**src/rtl/s_map_pkg.sv**
```systemverilog
// Shared s_map definitions: fixed field width, per-record word count and FSM state type.
package s_map_pkg;

  localparam int S_MAP_FIXED_BITS = 3;

  // op, yp and data plus the NUM-bit adata field, rounded up to whole DW-bit words
  function automatic int s_map_words(input int num, input int dw);
    return (num + S_MAP_FIXED_BITS + dw - 1) / dw;
  endfunction

  typedef enum logic {
    IDLE = 1'b0,
    SEND = 1'b1
  } s_map_state_e;

endpackage

```
**src/rtl/s_map_stream_tx.sv**
```systemverilog
// s_map record serializer: one record in, WORDS DW-bit words out on a valid/ready/last stream, LSB word first.
// Optional parity trailer word: define S_MAP_STREAM_TX_PARITY_EN.
module s_map_stream_tx
  import s_map_pkg::*;
#(
  parameter  int NUM   = 8,
  parameter  int DW    = 4,
  localparam int RW    = NUM + S_MAP_FIXED_BITS,
  localparam int WORDS = s_map_words(NUM, DW),
  localparam int IDX_W = $clog2(WORDS + 1)
) (
  input  logic             clock,
  input  logic             rst,
  input  logic             rec_valid,
  output logic             rec_ready,
  input  logic             rec_op,
  input  logic             rec_yp,
  input  logic [NUM-1:0]   rec_adata,
  input  logic             rec_data,
  output logic             out_valid,
  input  logic             out_ready,
  output logic [DW-1:0]    out_data,
  output logic             out_last,
  output logic [IDX_W-1:0] out_idx
);

  // Field order is shared with the receiver; data lands in bit 0.
  typedef struct packed {
    logic           op;
    logic           yp;
    logic [NUM-1:0] adata;
    logic           data;
  } s_map_t;

`ifdef S_MAP_STREAM_TX_PARITY_EN
  localparam int WORDS_TX = WORDS + 1;
`else
  localparam int WORDS_TX = WORDS;
`endif
  localparam int TXW = WORDS_TX * DW;
  localparam logic [IDX_W-1:0] LAST_IDX = IDX_W'(WORDS_TX - 1);

  // Zero-extended record, with the parity trailer word appended when enabled.
  function automatic logic [TXW-1:0] pack_tx(input s_map_t r);
    logic [TXW-1:0] v;
    v         = '0;
    v[RW-1:0] = r;
`ifdef S_MAP_STREAM_TX_PARITY_EN
    v[WORDS*DW] = ^r;
`endif
    return v;
  endfunction

  s_map_state_e     state_q, state_d;
  logic [TXW-1:0]   sreg_q, sreg_d;
  logic [IDX_W-1:0] idx_q, idx_d;
  s_map_t           rec_in;
  logic             word_hs;
  logic             load;

  assign rec_in    = {rec_op, rec_yp, rec_adata, rec_data};
  assign out_valid = (state_q == SEND);
  assign out_data  = sreg_q[DW-1:0];
  assign out_idx   = idx_q;
  assign out_last  = out_valid & (idx_q == LAST_IDX);
  assign word_hs   = out_valid & out_ready;
  // Accepting during the last-word handshake gives zero-bubble record chaining.
  assign rec_ready = (state_q == IDLE) | (word_hs & out_last);
  assign load      = rec_valid & rec_ready;

  always_comb begin
    state_d = state_q;
    sreg_d  = sreg_q;
    idx_d   = idx_q;
    if (load) begin
      state_d = SEND;
      sreg_d  = pack_tx(rec_in);
      idx_d   = '0;
    end else if (word_hs) begin
      if (out_last) begin
        state_d = IDLE;
        sreg_d  = '0;
        idx_d   = '0;
      end else begin
        sreg_d = sreg_q >> DW;
        idx_d  = idx_q + 1'b1;
      end
    end
  end

  always_ff @(posedge clock or posedge rst) begin
    if (rst) begin
      state_q <= IDLE;
      sreg_q  <= '0;
      idx_q   <= '0;
    end else begin
      state_q <= state_d;
      sreg_q  <= sreg_d;
      idx_q   <= idx_d;
    end
  end

endmodule
```
**config.mk**
```make
export PLATFORM = ihp-sg13g2
export DESIGN_NAME = s_map_stream_tx
export DESIGN_NICKNAME = d
export VERILOG_FILES = /design/src/rtl/s_map_pkg.sv /design/src/rtl/s_map_stream_tx.sv
export SDC_FILE = /design/constraint.sdc
export NUM_CORES = 1
export LEC_CHECK = 0
export BUFFER_PORTS_ARGS = -buffer_cell sg13g2_buf_2
export CORE_AREA = 20 20 83 86
export CTS_CLUSTER_SIZE = 6
export DETAILED_ROUTE_END_ITERATION = 6
export DIE_AREA = 0 0 103 106
export GPL_TIMING_DRIVEN = 0
export PLACE_DENSITY_LB_ADDON = 0.1
export SKIP_LAST_GASP = 1
export SLEW_MARGIN = 20
export SYNTH_ARGS = -nofsm -noshare
export SYNTH_HDL_FRONTEND = slang
export SYNTH_SLANG_ARGS = --single-unit
```
**constraint.sdc**
```tcl
create_clock -name clock -period 1.1 [get_ports clock]
set_clock_uncertainty 0.1 [all_clocks]
set_input_delay 0.11 -clock clock [delete_from_list [all_inputs] [get_ports clock]]
set_output_delay 0.11 -clock clock [all_outputs]
set_load 0.01 [all_outputs]
```
==> run_results.csv, run 1 <==
group,metric,value,unit
place,dp_hpwl,1889,um
sta,worst_pin_slew,0.2481,ns
yosys,synthesis.area,1161,um^2
status,outcome,"finished, final reports clean",
clock_tree,clockRootBuffer,"buf_2",
hold_path,hold_path_class,"in -> reg",
global_routing,use_metal2,0.08506,
die,die_w,103,um
yosys,ys_types,18,
power_and_ir_drop,pwr_density_cell,1026,nW/um^2
die,dieArea,10920,um^2
clock_tree,cts.sinks,14,
sta,timing.final.crit_period,1.031,ns
sta,rsz0062_at_grt,"true",
hold_path,min_path_cells,3,
global_routing,grt_use_total,0.03256,
power_and_ir_drop,worst_ir_drop_vdd,3.693,mV
sta,drv_fanout,0,
global_routing,antenna_found_initial,0,
routing,wl_per_cell,23.01,um
yosys,yosysWarnings,1,
place,pre_cts_ws,-0.07113,ns
routing,wl_metal4,0,um
layout,layout.nets,119,
layout,final_common_cell,"buf_2",
sta,max_freq,970.0,MHz
global_routing,metal4_usage,0,
setup_path,critPathLaunchType,"flip-flop",
clock_tree,cts.clk_slew.worst_paths,0.07,ns
clock_tree,cts_tree,"built",
die,initial_core_util,0.3077,
setup_path,crit_fanout,8,
die,dieHeight,106,um
global_routing,grt_pass1_wl,3736,um
layout,design_area,1510,um^2
yosys,syn_area_per_cell,17.59,um^2
layout,mostFrequentLayoutCells,"28 x buf_2, 14 x dfrbpq_1, 13 x inv_1, 9 x a22oi_1, 8 x buf_1",
sta,relSlewSlack,0.9010,
die,tap-cell-count,0,
place,place_area,1392,um^2
clock_tree,clockBufferDepth,2,
sta,finalHoldViolCount,0,
flow_run,drv_cap,0,
die,pin_count,24,
routing,first_pass_iters,3,
routing,drtIter0Drc,11,
layout,drive_above_1_share,0.3235,
routing,num_vias,524,
global_routing,grtUsagemetal3,0.05036,
die,row_count,16,
setup_path,reg2reg_depth,6,
sta,final.period_utilization,0.9372,
layout,area_growth,30.00,%
layout,nFillCells,263,
setup_path,r2r_slack,0.07,ns
die,placeableCoreArea,3774,um^2
yosys,ys_seq_area_frac,0.5908,
global_routing,busiest_layer,"Metal2",
routing,postRouteAntennaNets,0,
routing,drc,0,
routing,routed_via_density,5.137,
sta,setup_viol,0,
clock_tree,h-tree-depth,1,
yosys,synth-seq-cells,14,
setup_path,path_class,"reg -> reg",
power_and_ir_drop,power.total,1.549,mW
routing,wl_metal2,1271,um
routing,routed_wl,2347,um
clock_tree,cts_buffers,3,
global_routing,overflow,0,
layout,antenna_cells,0,
setup_path,cp.required,1.06,ns
global_routing,grt_max_degree,9,
sta,whs,0.01722,ns
sta,tns,0,ns
power_and_ir_drop,power.leakage,145.6,nW
routing,wl_metal3,1076,um
hold_path,min_to,"sreg_q[5]",
place,gp_congestion,0.4869,
yosys,synthCells,66,
hold_path,hp-start,"rec_adata[4]",
setup_path,r2r_end,"sreg_q[0]",
place,io_buffers,23,
setup_path,critical_path_arrival,0.99,ns
clock_tree,clk_latency,0.17,ns
setup_path,rr_startpoint,"out_valid",
sta,setup_ws,0.06908,ns
sta,maxSlewViolCount,0,
setup_path,end_kind,"flip-flop",
global_routing,grt_pass1_vias,568,
yosys,synth_nets,81,
how the worst max path moves through the flow:
stage               from   endpoint  cells after the start
5_1_grt        out_valid  sreg_q[5]                      4
4_1_cts        out_valid  sreg_q[0]                      6
3_5_place_dp   out_valid  sreg_q[0]                      6
6_report       out_valid  sreg_q[0]                      6
3_3_place_gp   out_valid  sreg_q[1]                      5
2_1_floorplan  out_valid  sreg_q[0]                      5
critical path, stage by stage (launching register included):
cell,delay (ns)
dfrbpq_1,0.28
nand2_1,0.10
nor2b_2,0.11
buf_8,0.08
buf_2,0.11
a221oi_1,0.10
a21oi_1,0.05
Yosys cell counts:
master | n | area, um^2
nand2_1 | 4 | 29.03
buf_1 | 4 | 29.03
nor2b_2 | 1 | 12.70
nor2_1 | 1 | 7.258
nand3_1 | 1 | 9.072
nor2b_1 | 2 | 18.14
a22oi_1 | 9 | 97.64
nand2_2 | 1 | 10.89
nand3b_1 | 1 | 12.70
buf_8 | 1 | 23.59
a21oi_1 | 3 | 27.22
mux2_2 | 1 | 19.96
and2_1 | 1 | 9.072
a221oi_1 | 2 | 29.03
o21ai_1 | 6 | 54.43
inv_1 | 13 | 70.76
a21oi_2 | 1 | 14.52
dfrbpq_1 | 14 | 685.8
flip-flops by register name (all words and copies together) (netlist names):
register,flops
out_idx,2
out_valid,1
sreg_q,11
report_power, final:
group,internal [mW],total [mW],switching (mW)
logic,0.217,0.405,0.189
registers,0.919,0.991,0.0720
clock network,0.0551,0.153,0.0981
layout make-up:
type	count	area [um^2]	share of cell area
Timing Repair Buffer	33	321.1	0.2127
Sequential cell	14	685.8	0.4543
Clock buffer	3	27.22	0.01803
Buffer	5	52.62	0.03486
Multi-Input combinational cell	34	352.0	0.2332
Inverter	13	70.76	0.04688
stage by stage:
stage                     utilization  cells
after floorplan                     -     66
after global placement         0.3630     89
after detailed placement       0.3688     92
after CTS                      0.3909     99
after global routing           0.4000    102
final                          0.4000    102
kinds of logic after synthesis:
| family | count (synthesis) | synth area share |
|---|---|---|
| AND/OR/NAND/NOR | 12 | 0.09378 |
| flip-flops | 14 | 0.5908 |
| AO/OA/AOI/OAI | 21 | 0.1920 |
| buffers and inverters | 18 | 0.1063 |
| multiplexers | 1 | 0.01719 |
what timing repair did:
action / 4_1_cts / 5_1_grt
hold buffers: 3 / 1
setup endpoints to repair: 7 / 9
setup buffers: 1 / 2
hold endpoints to repair: 3 / 1
pin swaps: 0 / 1
gates resized for setup: 0 / 1
layer usage:
| metal | vias up | part of all wire |
|---|---|---|
| Metal4 | 0 | 0 |
| Metal2 | 220 | 0.54 |
| Metal3 | 0 | 0.46 |
| Metal1 | 304 | - |
| Metal5 | - | 0 |
Note: power is estimated with default switching activity, not from simulation.
==> run 2: changes to the inputs <==
--- a/config.mk
+++ b/config.mk
@@ -5,7 +5,7 @@
 export SDC_FILE = /design/constraint.sdc
 export NUM_CORES = 1
 export LEC_CHECK = 0
-export BUFFER_PORTS_ARGS = -buffer_cell sg13g2_buf_2
+export BUFFER_PORTS_ARGS = -buffer_cell sg13g2_buf_4
 export CORE_AREA = 20 20 83 86
 export CTS_CLUSTER_SIZE = 6
 export DETAILED_ROUTE_END_ITERATION = 6
==> run 2 against run 1 <==
  * Sequential power about the same
  * Routed wire length down 2.9%
  * Fmax down 0.36%
  * Power up 4.0%
  * Critical path depth down 2
  * Die area unchanged
  * Worst hold slack worse by 0.0093 ns
  * Critical path type unchanged
  * Largest cell class unchanged
  * Highest routed layer is now Metal4
==> run_results.csv, run 2 (same netlist as run 1, synthesis figures left out) <==
group,metric,value,unit
setup_path,rr_startpoint,"out_valid",
setup_path,reg2reg_depth,4,
routing,wl_metal2,1179,um
sta,max_freq,966.5,MHz
layout,antenna_cells,0,
clock_tree,cts_buffers,3,
place,dp_hpwl,1874,um
place,gp_congestion,0.4879,
status,outcome,"finished, final reports clean",
global_routing,grt_pass1_wl,3758,um
die,die_w,103,um
sta,setup_ws,0.06531,ns
clock_tree,clockBufferDepth,2,
clock_tree,clockRootBuffer,"buf_2",
routing,wl_per_cell,23.01,um
flow_run,drv_cap,0,
die,pin_count,24,
clock_tree,cts.clk_slew.worst_paths,0.08,ns
sta,relSlewSlack,0.8949,
layout,final_cells,99,
sta,drv_fanout,0,
sta,finalHoldViolCount,0,
layout,drive_above_1_share,0.3232,
power_and_ir_drop,power.leakage,143.8,nW
layout,layout.nets,116,
setup_path,end_kind,"flip-flop",
setup_path,critPathSlowestCell,"dfrbpq_1",
die,dieHeight,106,um
global_routing,grt_use_total,0.03208,
setup_path,r2r_end,"sreg_q[2]",
sta,final.period_utilization,0.9406,
layout,area_growth,37.97,%
layout,design_area,1602,um^2
sta,rsz0062_at_grt,"true",
layout,regMostFlops,"sreg_q",
layout,nFillCells,245,
place,place_area,1517,um^2
global_routing,grt_max_degree,9,
clock_tree,cts_tree,"built",
sta,worst_pin_slew,0.2635,ns
layout,ff_latch_area,685.8,um^2
die,placeableCoreArea,3774,um^2
power_and_ir_drop,worst_ir_drop_vdd,7.651,mV
place,dp.cells,92,
routing,wl_metal3,1075,um
global_routing,grt_pass1_vias,615,
setup_path,max_stage_delay,0.28,ns
setup_path,critPathLaunchType,"flip-flop",
routing,drtIter0Drc,41,
die,dieArea,10920,um^2
global_routing,overflow,0,
setup_path,crit_fanout,8,
setup_path,endpoint,"sreg_q[2]",
place,io_buffers,23,
clock_tree,h-tree-depth,1,
setup_path,critical_path_arrival,0.98,ns
setup_path,crit_path_cell_trace,"nand2_1, nor2_1, a22oi_1, o21ai_1",
clock_tree,cts.sinks,14,
setup_path,cp.required,1.04,ns
layout,multiInputGateArea,352.0,um^2
setup_path,worstSetupStartpoint,"out_valid",
place,pre_cts_ws,-0.07315,ns
sta,timing.final.crit_period,1.035,ns
routing,routed_wl,2278,um
sta,setup_viol,0,
hold_path,hold_path_class,"in -> reg",
setup_path,path_class,"reg -> reg",
layout,mostFrequentLayoutCells,"23 x buf_4, 14 x dfrbpq_1, 13 x inv_1, 9 x a22oi_1, 7 x buf_1",
routing,num_vias,523,
die,tap-cell-count,0,
layout,largest_register_ffs,11,
die,initial_core_util,0.3077,
setup_path,r2r_slack,0.07,ns
global_routing,antenna_found_initial,0,
sta,maxSlewViolCount,0,
clock_tree,clk_latency,0.18,ns
routing,wl_metal4,22,um
routing,postRouteAntennaNets,0,
die,row_count,16,
layout,final_common_cell,"buf_4",
routing,routed_via_density,5.283,
routing,first_pass_iters,4,
routing,drc,0,
power_and_ir_drop,pwr_density_cell,1006,nW/um^2
## run 2: changes by cell type in the layout (fill, tap and decap cells not counted)
cell / change
buf_2: -24
buf_4: +23
buf_1: -1
dlygate4sd3_1: -1
## run 2: worst min-delay path by stage
| stage | from | to | cells past startpoint |
|---|---|---|---|
| after global routing | out_ready | out_idx[1] | 3 |
| after CTS | out_ready | out_idx[1] | 3 |
| after detailed placement | sreg_q[1] | sreg_q[1] | 2 |
| after global placement | sreg_q[0] | sreg_q[0] | 2 |
| after floorplan | rec_adata[1] | sreg_q[2] | 2 |
| final | out_ready | out_idx[1] | 3 |
## run 2: worst max-delay path, delay by kind of cell, from the launching register on
| kind | cells | cell delay [ns] |
|---|---|---|
| simple gates | 2 | 0.33 |
| flops | 1 | 0.28 |
| compound gates | 2 | 0.19 |
## run 2: layout make-up
type | count | area share
Sequential cell | 14 | 0.4281
Timing Repair Buffer | 30 | 0.2582
Multi-Input combinational cell | 34 | 0.2197
Inverter | 13 | 0.04417
Buffer | 5 | 0.03284
Clock buffer | 3 | 0.01699
## run 2: metrics by stage
step / TNS, ns / hold slack (ns) / util / total power [mW]
after CTS: 0 / 0.003532 / 0.4245 / 1.638
after floorplan: 0 / 0.1204 / - / 1.232
after global placement: 0 / 0.1755 / 0.3962 / 1.468
final: 0 / 0.007938 / 0.4245 / 1.611
after detailed placement: -0.4251 / 0.1788 / 0.4019 / 1.481
after global routing: -0.1012 / 0.001499 / 0.4245 / 1.705
## run 2: timing repair
action,CTS,global route
setup buffers,1,0
endpoints found under the hold margin,3,0
hold buffers,3,0
pin swaps,0,0
resized for setup,1,0
endpoints found under the setup margin,7,7
## run 2: metal layers
metal / track usage / part of all wire
Metal2: 0.07862 / 0.52
Metal3: 0.05332 / 0.47
Metal4: 0 / 0.0097
Metal5: 0 / 0
## run 2: power breakdown
group | total, mW | switching, mW | internal (mW)
Combinational | 0.467 | 0.193 | 0.274
Sequential | 0.991 | 0.0717 | 0.919
Clock | 0.153 | 0.0978 | 0.0550
==> run 3: changes to the inputs <==
--- a/config.mk
+++ b/config.mk
@@ -5,15 +5,17 @@
 export SDC_FILE = /design/constraint.sdc
 export NUM_CORES = 1
 export LEC_CHECK = 0
-export BUFFER_PORTS_ARGS = -buffer_cell sg13g2_buf_4
+export BUFFER_PORTS_ARGS = -buffer_cell sg13g2_buf_2
 export CORE_AREA = 20 20 83 86
 export CTS_CLUSTER_SIZE = 6
 export DETAILED_ROUTE_END_ITERATION = 6
 export DIE_AREA = 0 0 103 106
 export GPL_TIMING_DRIVEN = 0
+export MAX_ROUTING_LAYER = Metal4
 export PLACE_DENSITY_LB_ADDON = 0.1
 export SKIP_LAST_GASP = 1
 export SLEW_MARGIN = 20
 export SYNTH_ARGS = -nofsm -noshare
 export SYNTH_HDL_FRONTEND = slang
 export SYNTH_SLANG_ARGS = --single-unit
+export TNS_END_PERCENT = 5
==> run 3 against run 2 <==
  * Count of clock-buffer cells in the layout is the same
  * Via count grew 0.57%
  * Clock power is essentially flat
  * Fmax grew 0.65%
  * Sequential power is essentially flat
  * Sequential share of layout area grew 2.6 points
  * Critical endpoint is now sreg_q[0]
  * Largest cell class unchanged
==> run_results.csv, run 3 (same netlist as run 1, synthesis figures left out) <==
group,metric,value,unit
setup_path,path_class,"reg -> reg",
sta,max_freq,972.7,MHz
setup_path,cp.required,1.06,ns
place,io_buffers,23,
clock_tree,cts_tree,"built",
routing,routed_wl,2331,um
layout,area_growth,30.00,%
sta,maxSlewViolCount,0,
layout,multiInputGateArea,352.0,um^2
power_and_ir_drop,worst_ir_drop_vdd,3.710,mV
setup_path,critPathLaunchType,"flip-flop",
flow_run,drv_cap,0,
routing,drc,0,
layout,drive_above_1_share,0.3235,
clock_tree,cts_buffers,3,
setup_path,critPathSlowestCell,"dfrbpq_1",
routing,routed_via_density,5.157,
global_routing,overflow,0,
sta,whs,0.01262,ns
layout,nFillCells,263,
layout,final_cells,102,
routing,drtIter0Drc,7,
die,row_count,16,
status,outcome,"finished, final reports clean",
layout,layout.nets,119,
setup_path,end_kind,"flip-flop",
power_and_ir_drop,power.leakage,145.6,nW
die,tap-cell-count,0,
place,gp_congestion,0.5991,
place,dp_hpwl,1889,um
die,placeableCoreArea,3774,um^2
power_and_ir_drop,switching_power,0.3558,mW
die,initial_core_util,0.3077,
place,dp.cells,92,
sta,final.period_utilization,0.9346,
routing,wl_per_cell,22.85,um
clock_tree,clockRootBuffer,"buf_2",
global_routing,grt_max_degree,9,
setup_path,max_stage_delay,0.28,ns
sta,drv_fanout,0,
layout,regMostFlops,"sreg_q",
power_and_ir_drop,pwr_density_cell,1025,nW/um^2
sta,worst_pin_slew,0.2487,ns
die,die_w,103,um
layout,final_common_cell,"buf_2",
sta,tns,0,ns
clock_tree,h-tree-depth,1,
power_and_ir_drop,swShare,0.2300,
setup_path,critical_path_arrival,0.99,ns
power_and_ir_drop,p_seq_frac,0.640,
sta,rsz0062_at_grt,"true",
layout,antenna_cells,0,
power_and_ir_drop,power_frac_clock,0.098,
sta,relSlewSlack,0.9008,
die,dieHeight,106,um
global_routing,antenna_found_initial,0,
sta,finalHoldViolCount,0,
routing,postRouteAntennaNets,0,
routing,first_pass_iters,4,
setup_path,cp_top_family,"flip-flops",
clock_tree,clk_latency,0.17,ns
die,pin_count,24,
setup_path,crit_path_cell_trace,"nand2_1, nor2b_2, buf_8, buf_2, a221oi_1, a21oi_1",
global_routing,grt_pass1_vias,572,
layout,largest_register_ffs,11,
die,dieArea,10920,um^2
layout,mostFrequentLayoutCells,"28 x buf_2, 14 x dfrbpq_1, 13 x inv_1, 9 x a22oi_1, 8 x buf_1",
global_routing,grt_use_total,0.04575,
clock_tree,cts.clk_slew.worst_paths,0.08,ns
sta,setup_viol,0,
clock_tree,cts.sinks,14,
routing,num_vias,526,
global_routing,grt_pass1_wl,3736,um
power_and_ir_drop,power.total,1.547,mW
setup_path,crit_fanout,8,
power_and_ir_drop,comb_power_share,0.262,
sta,timing.final.crit_period,1.028,ns
layout,ff_latch_area,685.8,um^2
setup_path,crit_buf_inv,2,
clock_tree,clockBufferDepth,2,
power_and_ir_drop,p_int,1.191,mW
hold_path,hold_path_class,"in -> reg",
==> run 3: cell count changes in the layout (fill, tap and decap cells not counted) <==
cell           previous run  this run
buf_4                    23         0
buf_2                     4        28
buf_1                     7         8
dlygate4sd3_1             3         4
==> run 3: repair_timing <==
item	CTS	global route
gates resized for setup	0	1
pin swaps	0	1
hold endpoints to repair	3	1
cloned	0	0
hold buffers	3	1
setup endpoints to repair	7	9
setup buffers	1	2
==> run 3: path summary, 6_finish.rpt <==
kind                         startpoint        end  slack, ns  depth (start not counted)
setup / recovery              out_valid  sreg_q[0]       0.07                          6
hold / removal             rec_adata[4]  sreg_q[5]       0.01                          3
setup reg to reg              out_valid  sreg_q[0]       0.07                          6
hold reg to reg               sreg_q[1]  sreg_q[1]       0.20                          2
max in group asynchronous           rst  sreg_q[1]       0.56                          3
min in group asynchronous           rst  sreg_q[5]       0.26                          3
==> run 3: layer usage <==
| metal | part of all wire | vias to the layer above | GRT usage | wire length [um] |
|---|---|---|---|---|
| Metal5 | 0 | - | - | 0 |
| Metal4 | 0.0017 | 0 | 0 | 4 |
| Metal3 | 0.46 | 2 | 0.05003 | 1071 |
| Metal2 | 0.54 | 220 | 0.08552 | 1255 |
| Metal1 | - | 304 | - | - |
==> run 3: power by group through the flow <==
| stage | Sequential [mW] | Clock (mW) | Combinational (mW) |
|---|---|---|---|
| after floorplan | 0.997 | 0 | 0.235 |
| after global placement | 1.01 | 0 | 0.391 |
| after detailed placement | 1.01 | 0 | 0.400 |
| after CTS | 0.994 | 0.161 | 0.410 |
| after global routing | 1.01 | 0.176 | 0.460 |
| final | 0.991 | 0.151 | 0.405 |
==> run 3: final cells by class <==
| class | instances | share of cell area |
|---|---|---|
| flip-flops and latches | 14 | 0.4543 |
| multi-input cells | 34 | 0.2332 |
| repair buffers | 33 | 0.2127 |
| inverters | 13 | 0.04688 |
| plain buffers | 5 | 0.03486 |
| clock buffers | 3 | 0.01803 |
==> run 3: per-stage QoR <==
stage	utilization	setup slack [ns]	cell area, um^2
after floorplan	-	0.2034	1161
after global placement	0.3630	0.1223	1370
after detailed placement	0.3688	-0.07113	1392
after CTS	0.3909	0.001660	1475
after global routing	0.4000	-0.003172	1510
final	0.4000	0.07196	1510
==> run 3: worst register-to-register path, stage by stage (launching register included) <==
cell and delay, ns:
dfrbpq_1 0.28, nand2_1 0.10, nor2b_2 0.11, buf_8 0.08
buf_2 0.11, a221oi_1 0.10, a21oi_1 0.05
